<file path="config.mk">
export PLATFORM = asap7
export DESIGN_NAME = serial_adder
export DESIGN_NICKNAME = d
export VERILOG_FILES = /design/src/rtl/serial_adder_pkg.sv /design/src/rtl/full_adder.sv /design/src/rtl/serial_adder.sv
export SDC_FILE = /design/constraint.sdc
export NUM_CORES = 1
export LEC_CHECK = 0
export BUFFER_PORTS_ARGS = -buffer_cell BUFx2_ASAP7_75t_R
export CAP_MARGIN = 40
export CORE_ASPECT_RATIO = 2
export CORE_MARGIN = 0.5
export CORE_UTILIZATION = 40
export CORNER = BC
export CTS_CLUSTER_SIZE = 40
export DETAILED_ROUTE_END_ITERATION = 7
export PLACE_DENSITY_LB_ADDON = 0.3
export SYNTH_ARGS = -nofsm -noshare
export SYNTH_HDL_FRONTEND = slang
export SYNTH_SLANG_ARGS = --single-unit
</file>
<file path="constraint.sdc">
# times in ps, capacitances in fF
create_clock -name CLK -period 260 [get_ports CLK]
set_clock_uncertainty 10 [all_clocks]
set_input_delay 26 -clock CLK [delete_from_list [all_inputs] [get_ports CLK]]
set_output_delay 26 -clock CLK [all_outputs]
set_load 1 [all_outputs]
</file>
<file path="src/rtl/serial_adder_pkg.sv">
// Shared definitions for the bit-serial adder.
//   state_t       : FSM state encoding (IDLE=0, ADD=1, FIN=2)
//   DEFAULT_WIDTH : default operand width in bits
package serial_adder_pkg;

  typedef enum logic [1:0] {
    IDLE = 2'd0,
    ADD  = 2'd1,
    FIN  = 2'd2
  } state_t;

  localparam int DEFAULT_WIDTH = 8;

endpackage

</file>
<file path="src/rtl/full_adder.sv">
// One-bit combinational full adder.
//   A, B : operand bits
//   CI   : carry in
//   S    : sum bit
//   CO   : carry out
module full_adder (
  input  logic A,
  input  logic B,
  input  logic CI,
  output logic S,
  output logic CO
);

  assign S  = A ^ B ^ CI;
  assign CO = (A & B) | (CI & (A ^ B));

endmodule

</file>
<file path="src/rtl/serial_adder.sv">
// Bit-serial adder: adds two WIDTH-bit unsigned operands plus a carry-in,
// one bit per clock, LSB first, and publishes {COUT,S} when done.
//   CLK   : clock, rising edge
//   RST   : asynchronous active-high reset
//   START : begin an addition (accepted in IDLE or FIN)
//   A, B  : operands, captured on accept
//   CIN   : carry-in, captured on accept
//   S     : registered sum of the last completed addition
//   COUT  : registered carry-out of the last completed addition
//   BUSY  : high while bits are being processed
//   DONE  : one-cycle pulse when S/COUT update
//
// state | meaning
// IDLE  | waiting for START
// ADD   | processing one operand bit per edge
// FIN   | result just published; DONE high, START may re-arm
module serial_adder
  import serial_adder_pkg::*;
#(
  parameter int WIDTH = DEFAULT_WIDTH
) (
  input  logic             CLK,
  input  logic             RST,
  input  logic             START,
  input  logic [WIDTH-1:0] A,
  input  logic [WIDTH-1:0] B,
  input  logic             CIN,
  output logic [WIDTH-1:0] S,
  output logic             COUT,
  output logic             BUSY,
  output logic             DONE
);

  localparam int CW = ($clog2(WIDTH) < 1) ? 1 : $clog2(WIDTH);
  localparam logic [CW-1:0] LAST_BIT = CW'(WIDTH - 1);

  state_t          state;
  state_t          state_nxt;
  logic            accept;
  logic            last_bit;
  logic [WIDTH-1:0] a_sh;
  logic [WIDTH-1:0] b_sh;
  logic            carry;
  logic [CW-1:0]   bit_cnt;
  logic            fa_s;
  logic            fa_co;

  full_adder u_fa (
    .A  (a_sh[0]),
    .B  (b_sh[0]),
    .CI (carry),
    .S  (fa_s),
    .CO (fa_co)
  );

  assign last_bit = (bit_cnt == LAST_BIT);

  always_comb begin
    state_nxt = state;
    accept    = 1'b0;
    case (state)
      IDLE: begin
        if (START) begin
          accept    = 1'b1;
          state_nxt = ADD;
        end
      end
      ADD: begin
        if (last_bit) state_nxt = FIN;
      end
      FIN: begin
        if (START) begin
          accept    = 1'b1;
          state_nxt = ADD;
        end else begin
          state_nxt = IDLE;
        end
      end
      default: state_nxt = IDLE;
    endcase
  end

  // a_sh doubles as the result register: each sum bit enters at the MSB
  // as the consumed operand bit leaves at the LSB, so after WIDTH shifts it
  // holds the sum. S itself is only loaded on the final bit.
  always_ff @(posedge CLK or posedge RST) begin
    if (RST) begin
      state   <= IDLE;
      a_sh    <= '0;
      b_sh    <= '0;
      carry   <= 1'b0;
      bit_cnt <= '0;
      S       <= '0;
      COUT    <= 1'b0;
      BUSY    <= 1'b0;
      DONE    <= 1'b0;
    end else begin
      state <= state_nxt;
      BUSY  <= (state_nxt == ADD);
      DONE  <= (state_nxt == FIN);
      if (accept) begin
        a_sh    <= A;
        b_sh    <= B;
        carry   <= CIN;
        bit_cnt <= '0;
      end else if (state == ADD) begin
        a_sh  <= {fa_s, a_sh[WIDTH-1:1]};
        b_sh  <= b_sh >> 1;
        carry <= fa_co;
        if (!last_bit) begin
          bit_cnt <= bit_cnt + CW'(1);
        end else begin
          S    <= {fa_s, a_sh[WIDTH-1:1]};
          COUT <= fa_co;
        end
      end
    end
  end

endmodule

</file>
==> impl_metrics.csv, run 1 <==
group,metric,value,unit
synth,synthSimpleGateAreaFrac,17.3,%
outcome,status,"finished clean",
grt,grt_pass1_wl,727,µm
grt,grtUsagem4,2.19,%
cts,ctsResizeCount,0,
floorplanning,initial_utilization,41.0,%
floorplanning,coreArea,61.0,µm²
grt,overflow,0,
cts,clk_pin_slew_worst_paths,15,ps
cts,clock_sinks,31,
route,wl_per_cell,1.36,µm
setup_path,arrival,160,ps
floorplanning,die_y,12.2,µm
floorplanning,die_w,6.59,µm
sta,min_period,196,ps
sta,hold_viol,0,
final_layout,syn_to_final_growth,26.4,%
flow_run,maxCapViolCount,0,
power,p_per_area,31400,nW/µm²
synth,syn_inst,163,
sta,setup_tns,0,ps
cts,cts_root_buf,"BUFx4",
sta,max_freq,5100,MHz
floorplanning,die_area,80.2,µm²
cts,cts.htree.levels,2,
floorplanning,ios,31,
route,drt-initial-drc-count,18,
sta,slew_violations,0,
route,vias_per_cell,5.54,
cts,cts_buffers,5,
route,dr.pass1.iters,3,
grt,m3_usage,15.1,%
power,p_leak,13.1,nW
synth,synth_seq_cells,31,
synth,synth-adder-area-share,0.817,%
synth,syn_area,25.0,µm²
final_layout,final_common_cell,"BUFx2",
cts,clockBufferDepth,2,
power,irDropWorstVdd,13200,µV
setup_path,endpoint_kind,"output port",
final_layout,final_cell_mix,"BUFx2 (49), INVx1 (32), DFFASRHQNx1 (31), TIEHIx1 (31), AND3x1 (16)",
setup_path,worstSetupStartpointType,"flop",
placed_design,place_area,29.5,µm²
floorplanning,num_rows,41,
synth,ys.warnings.count,1,
synth,yosysUniqueCellTypes,26,
sta,rsz0062_at_grt,"no",
placed_design,dpl.hpwl,316,µm
grt,track_usage,7.19,%
synth,synthXorXnorAreaFrac,0,%
min_path,hold_path.class,"in2reg",
sta,fin_crit_sh,75.5,%
sta,tightest_slew,94.7,ps
route,drt_wl_total,435,µm
cts,clock_latency,40,ps
synth,avgSynthCellArea,0.153,µm²
sta,setup_violations,0,
setup_path,path_class,"reg2out",
final_layout,fin_area,31.6,µm²
synth,synth_comb_area_leader,"compound AO/OA/AOI/OAI gates",
final_layout,drive_gt1_share,36.1,%
cts,cts_tree,"done",
synth,synth-compound-area-share,22.1,%
grt,grt_max_degree,37,
route,postRouteAntennaNets,0,
grt,first_global_vias,1671,
sta,relSlewSlack,70.4,%
setup_path,path_max_fanout,20,
grt,top_usage_layer,"M2",
placed_design,gp_congestion,0.496,
setup_path,worstPathRequired,224,ps
grt,m2_usage,15.2,%
final_layout,antenna_cells,0,
synth,synth-seq-area-share,47.1,%
route,vias,1774,
route,drcViolationCount,0,
placed_design,io_buffer_count,30,
final_layout,fin_nets,258,
## final timing paths
check | startpoint | end | slack (ps) | depth (start not counted)
hold reg to reg | b_sh[7] | b_sh[7] | 34 | 1
max in group asynchronous | RST | a_sh[7] | 175 | 4
hold / removal | B[7] | b_sh[7] | 0.8 | 4
setup reg to reg | BUSY | S[6] | 70 | 3
setup / recovery | DONE | DONE | 64 | 3
min in group asynchronous | RST | b_sh[3] | 7 | 3
## metal layers
metal | wire length [µm] | share of wire, %
M2 | 157 | 36
M3 | 236 | 54
M4 | 28 | 6.4
M5 | 13 | 3.0
M6 | 0 | 0
M7 | 0 | 0
## state kept, by name (all words and copies together) (netlist names)
register  cells
carry         1
b_sh          8
bit_cnt       3
S             8
a_sh          8
DONE          1
BUSY          1
COUT          1
## Yosys cell counts
cell / instances / area [µm²]
INVx1: 32 / 1.40
BUFx6f: 5 / 0.729
AND3x1: 16 / 1.40
BUFx3: 2 / 0.175
AOI211x1: 1 / 0.175
BUFx2: 6 / 0.437
OA21x2: 11 / 1.12
OR5x1: 9 / 1.05
AO31x2: 8 / 1.87
DFFASRHQNx1: 31 / 11.8
AND4x1: 2 / 0.204
BUFx12f: 1 / 0.262
FAx1: 1 / 0.204
AND2x2: 2 / 0.175
OA31x2: 1 / 0.219
AND5x2: 1 / 0.292
INVx4: 1 / 0.0875
NAND2x2: 1 / 0.146
OR3x1: 9 / 0.787
AO221x1: 9 / 1.31
INVx2: 1 / 0.0583
OR2x2: 1 / 0.0875
TIEHIx1: 1 / 0.0437
AO21x1: 8 / 0.700
AOI21x1: 1 / 0.117
NOR2x1: 2 / 0.175
## final cells by class
type / count / area [µm²]
fillers: 326 / 29.4
flip-flops and latches: 31 / 11.8
multi-input cells: 83 / 10.0
well taps: 82 / 2.39
clock buffers: 6 / 0.583
inverters: 34 / 1.55
repair buffers: 51 / 3.76
clock inverters: 2 / 0.146
tie cells: 31 / 1.36
## stage by stage
stage	utilization [%]	hold slack, ps	setup slack (ps)	power, mW	std cells
after floorplan	-	19.5	108	0.832	193
after global placement	48.4	32.4	74.5	0.866	294
after detailed placement	48.4	32.8	72.5	0.873	294
after CTS	51.8	0.772	67.0	0.995	320
after global routing	51.8	0.422	59.5	1.03	320
final	51.8	0.761	63.8	0.990	320
## cells by family after synthesis
logic type,Yosys count
adder cells (fa/ha/maj),1
AO/OA/AOI/OAI,39
flip-flops,31
buffers and inverters,48
AND/OR/NAND/NOR,43
other,1
## report_power, final
part / leakage (nW) / switching (mW) / internal (mW) / total, mW
Sequential: 3.64 / 0.0446 / 0.318 / 0.363
Clock: 0.522 / 0.0625 / 0.0548 / 0.117
Combinational: 8.96 / 0.255 / 0.255 / 0.510
Total: 13.1 / 0.362 / 0.628 / 0.990
## worst max-delay path, stage by stage, from the launching register on
cell	delay (ps)
DFFASRHQNx1	40
BUFx3	23
INVx2	29
BUFx2	22
## repair_timing
item,4_1_cts,5_1_grt
setup buffers,0,0
endpoints found under the hold margin,31,0
hold buffers,18,0
No activity file was read; power rests on OpenSTA's default activity.
==> run 2: changes to the inputs <==
ABC_AREA = 1   (was unset)
clock period = 170 ps   (was 260 ps; I/O delays follow)
==> impl_metrics.csv, run 2 <==
group,metric,value,unit
floorplanning,die_area,77.5,µm²
synth,synth-compound-area-share,23.7,%
final_layout,multi_input_comb_area,9.55,µm²
setup_path,path_class,"reg2reg",
min_path,hold_path.class,"in2async",
route,postRouteAntennaNets,0,
final_layout,antenna_cells,0,
sta,final.setup.worst_slack,5.54,ps
grt,track_usage,6.94,%
cts,cts.htree.levels,2,
floorplanning,die_y,12.0,µm
placed_design,place_area,30.0,µm²
setup_path,cpPeakStageDelay,52,ps
power,p_leak,14.5,nW
synth,avgSynthCellArea,0.160,µm²
sta,min_period,164,ps
cts,cts_root_buf,"BUFx4",
grt,overflow,0,
synth,synth_top_cell_area_share,48.9,%
final_layout,drive_gt1_share,41.2,%
setup_path,worstSetupStartpointType,"flop",
synth,synth_area_leader_cell,"DFFASRHQNx1",
sta,relSlewSlack,77.8,%
grt,first_global_vias,1616,
placed_design,io_buffer_count,30,
sta,tightest_slew,71.2,ps
synth,synthSimpleGateAreaFrac,15.2,%
synth,ys.warnings.count,1,
route,vias_per_cell,4.85,
floorplanning,ios,31,
grt,grt_max_degree,32,
synth,synth_area_leaders,"DFFASRHQNx1 (49%), OAI21x1 (9.2%), INVx1 (5.1%), AOI22x1 (4.9%), OAI22x1 (4.9%)",
cts,ctsResizeCount,0,
setup_path,path_max_fanout,7,
synth,ys_async_sr_fraction,100,%
placed_design,preCtsSetupSlack,6.31,ps
final_layout,fin_area,33.1,µm²
floorplanning,initial_utilization,41.2,%
synth,synthFlopType,"DFFASRHQNx1",
flow_run,maxCapViolCount,0,
grt,grt_pass1_wl,683,µm
synth,synth-seq-area-share,48.9,%
synth,synth-adder-area-share,0.850,%
final_layout,final_cells,337,
route,drcViolationCount,0,
setup_path,worstPathRequired,187,ps
cts,clockBufferDepth,2,
power,irDropWorstVdd,18000,µV
route,drt-m2-wl,138,µm
sta,setup_tns,0,ps
cts,clk_pin_slew_worst_paths,14,ps
setup_path,crit_slowest_cell,"DFFASRHQNx1",
cts,clock_latency,39,ps
route,drt-initial-drc-count,37,
sta,setup_violations,0,
route,dr_wl_m4,21,µm
final_layout,syn_to_final_growth,37.9,%
route,drt_wl_total,378,µm
final_layout,final.fill_count,324,
setup_path,endpoint_kind,"flop",
final_layout,final_cell_mix,"BUFx2 (66), DFFASRHQNx1 (31), TIEHIx1 (31)",
final_layout,final_common_cell,"BUFx2",
synth,synthXorXnorAreaFrac,0,%
synth,synth_comb_area_leader,"compound AO/OA/AOI/OAI gates",
cts,clock_sinks,31,
floorplanning,coreArea,58.3,µm²
setup_path,arrival,182,ps
sta,rsz0062_at_grt,"no",
sta,slew_violations,0,
route,vias,1635,
sta,max_freq,6080,MHz
placed_design,dpl.hpwl,286,µm
synth,synth_seq_cells,31,
power,p_per_area,48700,nW/µm²
cts,cts_tree,"done",
floorplanning,die_w,6.48,µm
final_layout,register_area,11.8,µm²
synth,yosysUniqueCellTypes,25,
sta,hold_viol,0,
setup_path,worstPathCellList,"NAND2x1, BUFx3, INVx3, NOR3x1, NOR2x1, NOR2x2",
final_layout,reg_top3,"S: 8 flops, a_sh: 8 flops, b_sh: 8 flops",
cts,cts_buffers,5,
placed_design,gp_congestion,0.490,
synth,syn_area,24.0,µm²
synth,synth_most_common_cell,"DFFASRHQNx1",
final_layout,fin_nets,279,
route,routed-wl-m3,207,µm
power,p_total,1.61,mW
placed_design,dp_cells,296,
floorplanning,num_rows,40,
route,wl_per_cell,1.12,µm
sta,fin_crit_sh,96.7,%
outcome,status,"finished clean",
synth,syn_inst,150,
synth,netlist_top_cells_count,"DFFASRHQNx1 (31), INVx1 (28), OAI21x1 (19), NAND2x1 (10), NOR2x1 (10)",
route,dr.pass1.iters,2,
-- run 2: timing repair --
item                       in CTS  in global routing
hold buffers                   35                  0
setup endpoints to repair       0                  1
setup buffers                   0                  0
hold endpoints to repair       48                  0
-- run 2: final cells by class --
class,count,share of cell area [%]
flip-flops and latches,31,35.5
multi-input cells,80,28.8
repair buffers,78,18.3
well taps,80,7.04
inverters,31,4.53
tie cells,31,4.09
clock buffers,6,1.76
-- run 2: path summary, 6_finish.rpt --
check | start | end | slack, ps | cells past startpoint
setup / recovery | BUSY | bit_cnt[1] | 6 | 6
hold / removal | RST | b_sh[2] | 2 | 4
setup reg to reg | BUSY | bit_cnt[1] | 6 | 6
hold reg to reg | carry | carry | 29 | 1
max in group asynchronous | RST | S[3] | 129 | 4
min in group CLK | B[3] | b_sh[3] | 3 | 5
-- run 2: stage by stage --
stage | hold slack (ps) | utilization [%]
6_report | 1.96 | 56.8
5_1_grt | 2.93 | 56.8
4_1_cts | 2.36 | 56.8
3_5_place_dp | 21.8 | 51.4
3_3_place_gp | 21.8 | 51.4
2_1_floorplan | 8.44 | -
-- run 2: report_power, final --
part           switching [mW]  leakage (nW)  internal [mW]
logic                   0.493          10.5          0.384
registers               0.111          3.55          0.464
clock network          0.0850         0.424         0.0780
-- run 2: per-layer routing --
layer / track usage (%) / vias to the layer above / share of wire (%)
M7: 0 / - / 0
M1: - / 657 / -
M6: 0 / 0 / 0
M2: 15.1 / 899 / 37
M5: 2.49 / 0 / 2.6
M3: 14.7 / 58 / 55
M4: 1.63 / 21 / 5.6
-- run 2: kinds of logic (layout without fill, tap and decap cells) --
| group | Yosys count | count (layout) |
|---|---|---|
| AOI/OAI and AO/OA | 46 | 46 |
| buffers and inverters | 38 | 115 |
| and+or+nand+nor | 33 | 33 |
| DFF | 31 | 31 |
| adders and majority gates | 1 | 1 |
| other | 1 | 31 |
-- run 2: worst max-delay path: cells and delay by family, from the launching register on --
family        cells  cell delay (ps)
buf+inv           2               32
flops             1               52
simple gates      4               57
